## src/rtl/ce_frac_gen_pkg.sv

```systemverilog
// Shared constants and elaboration helpers for the fractional clock-enable generator.
// Latency: n/a (constants only).
// Backpressure: n/a.
package ce_frac_gen_pkg;

    localparam int unsigned CE_ACC_W_DEF = 16;
    localparam int unsigned CE_MAX_CH    = 16;

    // Rounded increment for a target enable rate: round(f_ce * 2^acc_w / f_clk).
    function automatic logic [31:0] ce_inc(input longint unsigned f_clk_hz,
                                           input longint unsigned f_ce_hz,
                                           input int unsigned     acc_w);
        longint unsigned num;
        num = (f_ce_hz << acc_w) + (f_clk_hz >> 1);
        return 32'(num / f_clk_hz);
    endfunction

endpackage

```

## src/rtl/ce_frac_ch.sv

```systemverilog
// One phase-accumulator channel: increment register, accumulator, registered ce_p/ce_n.
// Latency: carry in cycle t appears on ce_p in cycle t+1; optional ce_n via CE_FRAC_GEN_NEG_EN.
// Backpressure: none; pause holds the accumulator, resync zeroes it.
module ce_frac_ch
    import ce_frac_gen_pkg::*;
#(
    parameter int unsigned       ACC_W   = CE_ACC_W_DEF,
    parameter logic [ACC_W-1:0]  INC_RST = {1'b1, {(ACC_W-1){1'b0}}}
) (
    input  logic             clk_sys,
    input  logic             res_n,
    input  logic             pause,
    input  logic             resync,
    input  logic             inc_we,
    input  logic [ACC_W-1:0] inc_val,
    output logic             ce_p,
    output logic             ce_n
);

    logic [ACC_W-1:0] acc;
    logic [ACC_W-1:0] inc;
    logic [ACC_W:0]   sum;

    assign sum = {1'b0, acc} + {1'b0, inc};

    // The write lands after this cycle's accumulation, so the old increment is used once more.
    always_ff @(posedge clk_sys or negedge res_n) begin
        if (!res_n) begin
            acc  <= '0;
            inc  <= INC_RST;
            ce_p <= 1'b0;
        end else begin
            if (inc_we) begin
                inc <= inc_val;
            end
            if (resync) begin
                acc  <= '0;
                ce_p <= 1'b0;
            end else if (pause) begin
                ce_p <= 1'b0;
            end else begin
                acc  <= sum[ACC_W-1:0];
                ce_p <= sum[ACC_W];
            end
        end
    end

`ifdef CE_FRAC_GEN_NEG_EN
    // Half-point crossing from the lower half into the upper half without a wrap.
    always_ff @(posedge clk_sys or negedge res_n) begin
        if (!res_n) begin
            ce_n <= 1'b0;
        end else if (resync || pause) begin
            ce_n <= 1'b0;
        end else begin
            ce_n <= ~sum[ACC_W] & sum[ACC_W-1] & ~acc[ACC_W-1];
        end
    end
`else
    assign ce_n = 1'b0;
`endif

endmodule

```

## src/rtl/ce_frac_gen.sv

```systemverilog
// Multi-channel fractional clock-enable generator; ce_n built only with CE_FRAC_GEN_NEG_EN.
// Latency: registered outputs, one cycle from carry to ce_p.
// Backpressure: none; pause/resync fan out to all channels, writes to absent channels are dropped.
module ce_frac_gen
    import ce_frac_gen_pkg::*;
#(
    parameter int unsigned       NUM_CH  = 4,
    parameter int unsigned       ACC_W   = CE_ACC_W_DEF,
    parameter logic [ACC_W-1:0]  INC_RST = {1'b1, {(ACC_W-1){1'b0}}}
) (
    input  logic              clk_sys,
    input  logic              res_n,
    input  logic              pause,
    input  logic              resync,
    input  logic              inc_we,
    input  logic [3:0]        inc_ch,
    input  logic [ACC_W-1:0]  inc_val,
    output logic [NUM_CH-1:0] ce_p,
    output logic [NUM_CH-1:0] ce_n
);

    for (genvar k = 0; k < NUM_CH; k++) begin : g_ch
        logic ch_we;

        // Indices >= NUM_CH never match, so such writes vanish.
        assign ch_we = inc_we && (inc_ch == 4'(k));

        ce_frac_ch #(
            .ACC_W   (ACC_W),
            .INC_RST (INC_RST)
        ) u_ch (
            .clk_sys (clk_sys),
            .res_n   (res_n),
            .pause   (pause),
            .resync  (resync),
            .inc_we  (ch_we),
            .inc_val (inc_val),
            .ce_p    (ce_p[k]),
            .ce_n    (ce_n[k])
        );
    end

endmodule

```

## config.mk

```make
export PLATFORM = ihp-sg13g2
export DESIGN_NAME = ce_frac_gen
export DESIGN_NICKNAME = d
export VERILOG_FILES = /design/src/rtl/ce_frac_gen_pkg.sv /design/src/rtl/ce_frac_ch.sv /design/src/rtl/ce_frac_gen.sv
export SDC_FILE = /design/constraint.sdc
export NUM_CORES = 1
export LEC_CHECK = 0
export BUFFER_PORTS_ARGS = -buffer_cell sg13g2_buf_2
export CORE_MARGIN = 25
export CORE_UTILIZATION = 45
export CTS_BUF_LIST = sg13g2_buf_4 sg13g2_buf_8
export DETAILED_ROUTE_END_ITERATION = 10
export MAX_ROUTING_LAYER = Metal4
export PLACE_DENSITY = 0.65
export SYNTH_ARGS = -nofsm -noshare
export SYNTH_HDL_FRONTEND = slang
export SYNTH_HIERARCHICAL = 1
export SYNTH_SLANG_ARGS = --single-unit
```

## constraint.sdc

```tcl
create_clock -name clk_sys -period 1.7 [get_ports clk_sys]
set_input_delay 0.255 -clock clk_sys [delete_from_list [all_inputs] [get_ports clk_sys]]
set_output_delay 0.255 -clock clk_sys [all_outputs]
set_load 0.03 [all_outputs]
```

# --- After elaboration in Yosys (flattened, before gate mapping) ---
# Index checks and enable logic that the tools add are counted.
word_totals:
  output_inout_bits: 8
  in_bits: 25
  word_cells: 41
  reg_bits: 132
classes:
  reduce_logical: 5
  muxes: 16
  add_sub_neg: 4
  n_eq_ne: 4
ops:
  columns: ["op", "n"]
  rows:
  - ["$mux W16", 8]
  - ["$add A16 B16 Y17", 4]
  - ["$eq A4 B2 Y1 const B", 2]
  - ["$mux W1", 8]
  - ["$eq A4 B1 Y1 const B", 1]
  - ["$logic_and A1 B1 Y1", 4]
  - ["$logic_not A4 Y1", 1]
  - ["$ne A2 B1 Y1 const B", 1]

# --- Longest topological paths before layout ---
# Gate-level depths: netlist of run 1.
logic_depth:
  depth_word: 3
  depth_mapped: 10
  ltp_nobuf: 10

# --- By module ---
# The synthesis of run 1 kept the hierarchy.
by_module_without_submodules:
  columns: ["mod", "area_each_um2", "cells_per_inst", "instances", "seq_area_each_um2"]
  rows:
  - ["ce_frac_ch", 3603.3, 229, 4, 1616.6]
  - ["ce_frac_gen", 65.3, 7, 1, 0.0]

# --- Least setup slack after synthesis of run 1 ---
# No wires, ideal clock.
synth_timing:
  kind: "register -> register"
  from: "reg g_ch[0].u_ch.inc[0]"
  to: "reg g_ch[0].u_ch.acc[14]"
  stages_incl_launch_ff: 11
  setup_time_ns: 0.124
  required_time_ns: 1.576
  arrival_time_ns: 1.595
  synth_period_minus_slack_ns: 1.719
  n_path_buf: 0
  setup_slack_ns: -0.019
  cell_sequence: "dfrbpq_1 a21o_1 a21o_2 o21ai_1 o21ai_1 a22oi_1 o21ai_1 nand4_1 a21o_1 or3_1 a21oi_2"
synth_between:
  elab_chain_cells: 3
synth_lines:
  columns: ["item", "line_no", "rtl"]
  rows:
  - ["from (decl)", "ce_frac_ch.sv:21", "logic [ACC_W-1:0] inc;"]
  - ["from (signal assigned)", "ce_frac_ch.sv:34", "inc <= inc_val;"]
  - ["$add A16 B16 Y17", "ce_frac_ch.sv:24", "assign sum = {1'b0, acc} + {1'b0, inc};"]
  - ["$mux W16", "ce_frac_ch.sv:39", "end else if (pause) begin"]
  - ["$mux W16", "ce_frac_ch.sv:36", "if (resync) begin"]
  - ["to (signal assigned)", "ce_frac_ch.sv:42", "acc <= sum[ACC_W-1:0];"]
  - ["to (decl)", "ce_frac_ch.sv:20", "logic [ACC_W-1:0] acc;"]
# Every way passes these cells. The select of a mux whose other input is x is not followed.
# A chain may end at the register's enable or synchronous reset.

# --- Final worst setup path of run 1 ---
layout_timing:
  from: "reg g_ch[0].u_ch.inc[0]"
  to: "reg g_ch[0].u_ch.acc[15]"
# The elaborated chain is that of the path after synthesis.

==> results of run 1 <==
## layout by cell type (no fill, tap or decap), types with 9 or more instances in the layout
cell type | netlist | routed
a221oi_1 | 12 | 12
buf_8 | 0 | 52
nand3_1 | 28 | 28
dfrbpq_1 | 132 | 116
a21oi_1 | 64 | 40
and3_1 | 12 | 12
o21ai_1 | 76 | 76
nand2b_1 | 9 | 9
nand2_1 | 61 | 59
nor3_2 | 0 | 17
buf_2 | 0 | 51
nor2_1 | 140 | 140
xor2_1 | 12 | 12
nor4_1 | 20 | 16
a21oi_2 | 4 | 28
a21o_1 | 12 | 12
dfrbpq_2 | 0 | 16
nor3_1 | 40 | 23
and2_1 | 12 | 12
nor2b_1 | 12 | 12
xnor2_1 | 76 | 76
buf_1 | 28 | 174
or3_1 | 28 | 28
nand4_1 | 16 | 16
inv_1 | 37 | 41
mux2_1 | 48 | 48
## cell families (layout without fill, tap and decap cells)
logic type / Yosys count / after routing / share of synthesized area
multiplexers: 48 / 48 / 0.0602
AO/OA/AOI/OAI: 180 / 180 / 0.124
XOR/XNOR: 88 / 88 / 0.0882
AND/OR/NAND/NOR: 402 / 402 / 0.249
buffers and inverters: 69 / 323 / 0.0300
flip-flops: 132 / 132 / 0.447
other: 4 / 4 / 0.00201
## worst max-delay path: cells and delay by family (launching register included)
kind / cells / cell delay, ns
AOI/OAI and AO/OA: 7 / 0.87
DFF: 1 / 0.18
muxes: 1 / 0.16
buffers and inverters: 3 / 0.30
and+or+nand+nor: 2 / 0.22
## layout make-up
class                      count  share of cell area
clock buffer                  49              0.0657
clock inverter                 4             0.00124
inverter                      41              0.0131
multi-input combinational    718               0.446
sequential                   132               0.369
tie                            4             0.00165
timing repair buffer         229               0.103
## where the power goes
group / switching, W / internal (W)
clock network: 0.00104 / 0.00211
logic: 0.00133 / 0.00128
registers: 0.000456 / 0.00516
total: 0.00283 / 0.00855
## layer usage
metal / global-route usage / routed length [um]
Metal5: - / 0
Metal4: 0.000169 / 869
Metal3: 0.112 / 11900
Metal2: 0.186 / 15200
## state kept, by name, indices dropped and copies added, names as in the netlist
register and cells:
g_ch.u_ch/acc 64, g_ch.u_ch/inc 64, g_ch.u_ch/ce_p 4
## through the flow
| stage | area, sq um | power (W) | setup slack (ns) | hold slack (ns) |
|---|---|---|---|---|
| after floorplan | 14500 | 0.00725 | -0.00891 | 0.306 |
| after global placement | 15800 | 0.00792 | -0.124 | 0.322 |
| after detailed placement | 15800 | 0.00798 | -0.173 | 0.324 |
| after CTS | 17400 | 0.0113 | -0.120 | 0.133 |
| after global routing | 17600 | 0.0120 | -0.242 | 0.129 |
| final | 17600 | 0.0114 | -0.143 | 0.147 |
## worst paths after layout
check | startpoint | endpoint | slack (ns) | depth (start not counted)
setup / recovery | g_ch[0].u_ch/inc[0] | g_ch[0].u_ch/acc[15] | -0.14 | 13
hold / removal | inc_val[15] | g_ch[1].u_ch/inc[15] | 0.15 | 2
max in group asynchronous | res_n | g_ch[2].u_ch/acc[13] | 0.96 | 3
setup reg to reg | g_ch[0].u_ch/inc[0] | g_ch[0].u_ch/acc[15] | -0.14 | 13
min in group asynchronous | res_n | g_ch[1].u_ch/inc[14] | 0.24 | 1
hold reg to reg | g_ch[3].u_ch/acc[8] | g_ch[3].u_ch/acc[8] | 0.33 | 2
## what timing repair did
action                                  4_1_cts  5_1_grt
setup buffers                                29       19
cloned                                        0        0
pin swaps                                    29       52
endpoints found under the setup margin       19       31
gates resized for setup                      29       41
==> impl_metrics.csv, run 1 <==
group,metric,value,unit
floorplanning,die_x,229,um
drt,final_antenna_net_count,0,
floorplanning,die_area,52600,sq um
sta,slew_headroom,0.856,
floorplanning,rows,47,
place,dp_cells,1088,
synth,synthTopCellsByArea,"dfrbpq_1 (45%), xnor2_1 (7.6%), nor2_1 (7.0%)",
synth,syn_area,14500,sq um
min_path,hp-class,"input pin to register",
cells_and_area,final_nets,1200,
cts,cts_root_buf,"buf_8",
cts,clk_latency,0.31,ns
floorplanning,core,31700,sq um
sta,period_minus_slack,1.84,ns
worst_setup_path,critPathLaunchType,"register",
synth,ys_top_cells_by_count,"nor2_1 (140), dfrbpq_1 (132), o21ai_1 (76), xnor2_1 (76), a21oi_1 (64)",
drt,dr.pass1.iters,5,
sta,layout_setup_ws,-0.143,ns
cells_and_area,antenna_cells,0,
synth,syn_avg_cell_area,15.7,sq um
floorplanning,initial_core_util,0.456,
synth,synth.most_common_cell,"nor2_1",
cells_and_area,layout-drive-gt1-share,0.159,
drt,drt_iter0_markers,392,
sta,setup_viol,12,
cts,clk_path_buf_depth,3,
cells_and_area,multi_input_comb_area,7850,sq um
worst_setup_path,path_common_cell,"o21ai_1",
sta,hold_viol,0,
synth,synth-seq-cells,132,
worst_setup_path,path_cells,"a21o_1, a21o_2, o21ai_1, o21ai_1, a22oi_1, buf_2, o21ai_1, buf_1, buf_1, and4_1, a21oi_2, nand4_1, mux2_1",
sta,rsz0062_at_grt,"true",
place,port_buffers,28,
drt,drt_wl_total,28000,um
synth,synthDistinctLibCells,31,
job,maxCapViolations,0,
drt,drc,0,
cts,cts_hold_buffers,0,
cells_and_area,regArea,6500,sq um
synth,syn_nets,948,
floorplanning,num_io_pins,33,
cells_and_area,fin_util,0.555,
drt,viasPerCell,6.07,
global_route,grt_pass1_wl,45100,um
worst_setup_path,crit_path_max_incr_delay,0.18,ns
synth,yosysTopAreaCell,"dfrbpq_1",
synth,synth-seq-area-share,0.447,
drt,vias,7140,
sta,finalClockSkew,0.00575,ns
sta,max_freq,0.543,GHz
synth,ys_warn_count,7,
worst_setup_path,crit_type,"register to register",
synth,synth_flop_cell,"dfrbpq_1",
power_and_ir_drop,p_leak,985,nW
global_route,grt_overflow,0,
floorplanning,n_tap_cell,0,
synth,synth_top_area_frac,0.447,
run_status,status,"finished with violations",
place,gp_congestion,0.569,
cts,tritoncts,"done",
worst_setup_path,critPathSlowestCell,"dfrbpq_2",
cells_and_area,synthToLayoutAreaGrowth,21.5,%
power_and_ir_drop,p_per_area,647,nW/um^2
worst_setup_path,worstPathRequired,1.89,ns
global_route,grt_antenna_before_repair,0,
cells_and_area,fillers,1756,
sta,worst_pin_slew,0.362,ns
sta,final.setup.tns,-1.00,ns
sta,drv_fanout,1,
cts,cts_made_buffers,49,
sta,finalMaxSlewViolations,0,
cts,cts_htree_levels,5,
cells_and_area,final_cells,1177,
synth,synth_cells,923,
sta,period_share,1.08,
worst_setup_path,critPathCaptureType,"register",
run_status,violations,"fanout limit, setup timing",
drt,post_drt_wl_per_cell,23.7,um
global_route,grt_pass1_vias,7290,
worst_setup_path,worstPathMaxFanout,4,
global_route,grt_use_total,0.101,
cts,clkTransAtPathRegs,0.03,ns
global_route,grt_max_degree,17,
floorplanning,die_y,229,um
place,dp_hpwl,20400,um
cts,cts_num_sinks,132,
worst_setup_path,cp.arrival,2.03,ns
power_and_ir_drop,ir_worst_vdd,8980,uV
No activity file was read; power rests on OpenSTA's default activity.
==> inputs of run 2 (changes only) <==
Settings changed: SKIP_CTS_REPAIR_TIMING set to 1.
==> impl_metrics.csv, run 2 (synthesis results as in run 1) <==
group,metric,value,unit
run_status,status,"finished with violations",
run_status,violations,"fanout limit, setup timing",
drt,drt_wl_total,27400,um
global_route,grt_max_degree,17,
sta,max_freq,0.528,GHz
worst_setup_path,critPathLaunchType,"register",
sta,period_minus_slack,1.89,ns
sta,hold_viol,0,
cells_and_area,layout_commonest_cell,"buf_1",
floorplanning,die_x,229,um
floorplanning,die_y,229,um
min_path,hp-class,"input pin to register",
sta,slew_headroom,0.854,
drt,drc,0,
power_and_ir_drop,p_sw,0.00279,W
cells_and_area,synthToLayoutAreaGrowth,20.2,%
sta,worst_pin_slew,0.367,ns
worst_setup_path,crit_type,"register to register",
sta,layout_setup_ws,-0.194,ns
worst_setup_path,cp.arrival,2.08,ns
cts,cts_root_buf,"buf_8",
cells_and_area,layout-drive-gt1-share,0.146,
worst_setup_path,worstPathRequired,1.88,ns
cells_and_area,regArea,6490,sq um
job,maxCapViolations,0,
power_and_ir_drop,p_per_area,650,nW/um^2
sta,setup_viol,13,
sta,final.setup.tns,-1.35,ns
global_route,grt_overflow,0,
cts,tritoncts,"done",
place,dp_worst_setup_slack,-0.173,ns
sta,finalClockSkew,0.00668,ns
power_and_ir_drop,sw_frac_of_total,0.246,
cts,cts_htree_levels,5,
power_and_ir_drop,p_leak,993,nW
cts,clk_latency,0.31,ns
floorplanning,initial_core_util,0.456,
floorplanning,n_tap_cell,0,
cells_and_area,largest_registers,"g_ch.u_ch/acc x64, g_ch.u_ch/inc x64, g_ch.u_ch/ce_p x4",
drt,vias,7057,
cts,cts_made_buffers,49,
cts,cts_num_sinks,132,
place,dp_hpwl,20400,um
drt,post_drt_wl_per_cell,23.6,um
floorplanning,die_area,52600,sq um
cells_and_area,final_nets,1183,
cts,clkTransAtPathRegs,0.03,ns
worst_setup_path,critPathCaptureType,"register",
cells_and_area,fillers,1771,
power_and_ir_drop,power,0.0113,W
power_and_ir_drop,p_seq_frac,0.496,
cts,clk_path_buf_depth,3,
global_route,grt_pass1_vias,7158,
power_and_ir_drop,p_comb_frac,0.225,
global_route,grt_use_total,0.0983,
global_route,grt_antenna_before_repair,0,
cells_and_area,multi_input_comb_area,7780,sq um
global_route,grt_pass1_wl,44000,um
power_and_ir_drop,internal-power,0.00853,W
floorplanning,num_io_pins,33,
sta,rsz0062_at_grt,"true",
sta,finalMaxSlewViolations,0,
power_and_ir_drop,ir_worst_vdd,19500,uV
drt,viasPerCell,6.08,
sta,period_share,1.11,
place,dpl_cell_area,15800,sq um
sta,drv_fanout,1,
cells_and_area,stdcell_area,17400,sq um
floorplanning,core,31700,sq um
cells_and_area,layout_common_cells,"buf_1 (157), nor2_1 (140), dfrbpq_1 (120), o21ai_1 (76), xnor2_1 (76)",
drt,dr.pass1.iters,5,
cells_and_area,antenna_cells,0,
place,port_buffers,28,
floorplanning,rows,47,
drt,drt_iter0_markers,315,
power_and_ir_drop,clkPwrFrac,0.279,
place,gp_congestion,0.569,
drt,final_antenna_net_count,0,
worst_setup_path,worstPathMaxFanout,3,
-- run 2: path summary, 6_finish.rpt --
| check | startpoint | end | cells after the start | slack [ns] |
|---|---|---|---|---|
| setup / recovery | g_ch[0].u_ch/acc[0] | g_ch[0].u_ch/acc[14] | 12 | -0.19 |
| hold / removal | inc_val[15] | g_ch[1].u_ch/inc[15] | 2 | 0.15 |
| setup reg to reg | g_ch[0].u_ch/acc[0] | g_ch[0].u_ch/acc[14] | 12 | -0.19 |
| hold reg to reg | g_ch[2].u_ch/acc[13] | g_ch[2].u_ch/acc[13] | 2 | 0.33 |
| max in group asynchronous | res_n | g_ch[0].u_ch/acc[5] | 4 | 0.98 |
| min in group asynchronous | res_n | g_ch[1].u_ch/inc[14] | 1 | 0.24 |
-- run 2: power by group through the flow --
stage / Clock, W / Sequential (W) / Combinational, W
floorplan: 0 / 0.00556 / 0.00169
CTS: 0.00318 / 0.00560 / 0.00238
global placement: 0 / 0.00561 / 0.00231
global route: 0.00335 / 0.00569 / 0.00284
finish: 0.00316 / 0.00561 / 0.00255
detailed placement: 0 / 0.00562 / 0.00236
-- run 2: critical path, stage by stage (launching register included) --
cell      delay (ns)
dfrbpq_2        0.19
a21o_1          0.12
a21o_2          0.11
o21ai_1         0.11
o21ai_1         0.14
a22oi_1         0.15
buf_2           0.12
o21ai_1         0.14
nand4_1         0.22
buf_2           0.13
a21o_1          0.12
or3_1           0.16
a21oi_2         0.07
-- run 2: routing by layer --
metal / GRT usage / routed length (um) / part of all wire / up-vias
Metal1: - / - / - / 3804
Metal2: 0.180 / 15000 / 0.55 / 3125
Metal3: 0.111 / 11800 / 0.43 / 128
Metal4: 0.000169 / 618 / 0.023 / 0
Metal5: - / 0 / 0 / -
-- run 2: stage by stage --
| step | utilization | cells | hold slack (ns) |
|---|---|---|---|
| floorplan | - | 923 | 0.306 |
| CTS | 0.534 | 1141 | 0.133 |
| finish | 0.549 | 1160 | 0.151 |
| global route | 0.549 | 1160 | 0.129 |
| detailed placement | 0.497 | 1088 | 0.324 |
| global placement | 0.497 | 1088 | 0.322 |
-- run 2: final cells by class --
cell class              instances  share of cell area
inverters                      41              0.0132
multi-input cells             718               0.447
clock inverters                 4             0.00125
tie cells                       4             0.00167
repair buffers                212              0.0978
flip-flops and latches        132               0.373
clock buffers                  49              0.0664
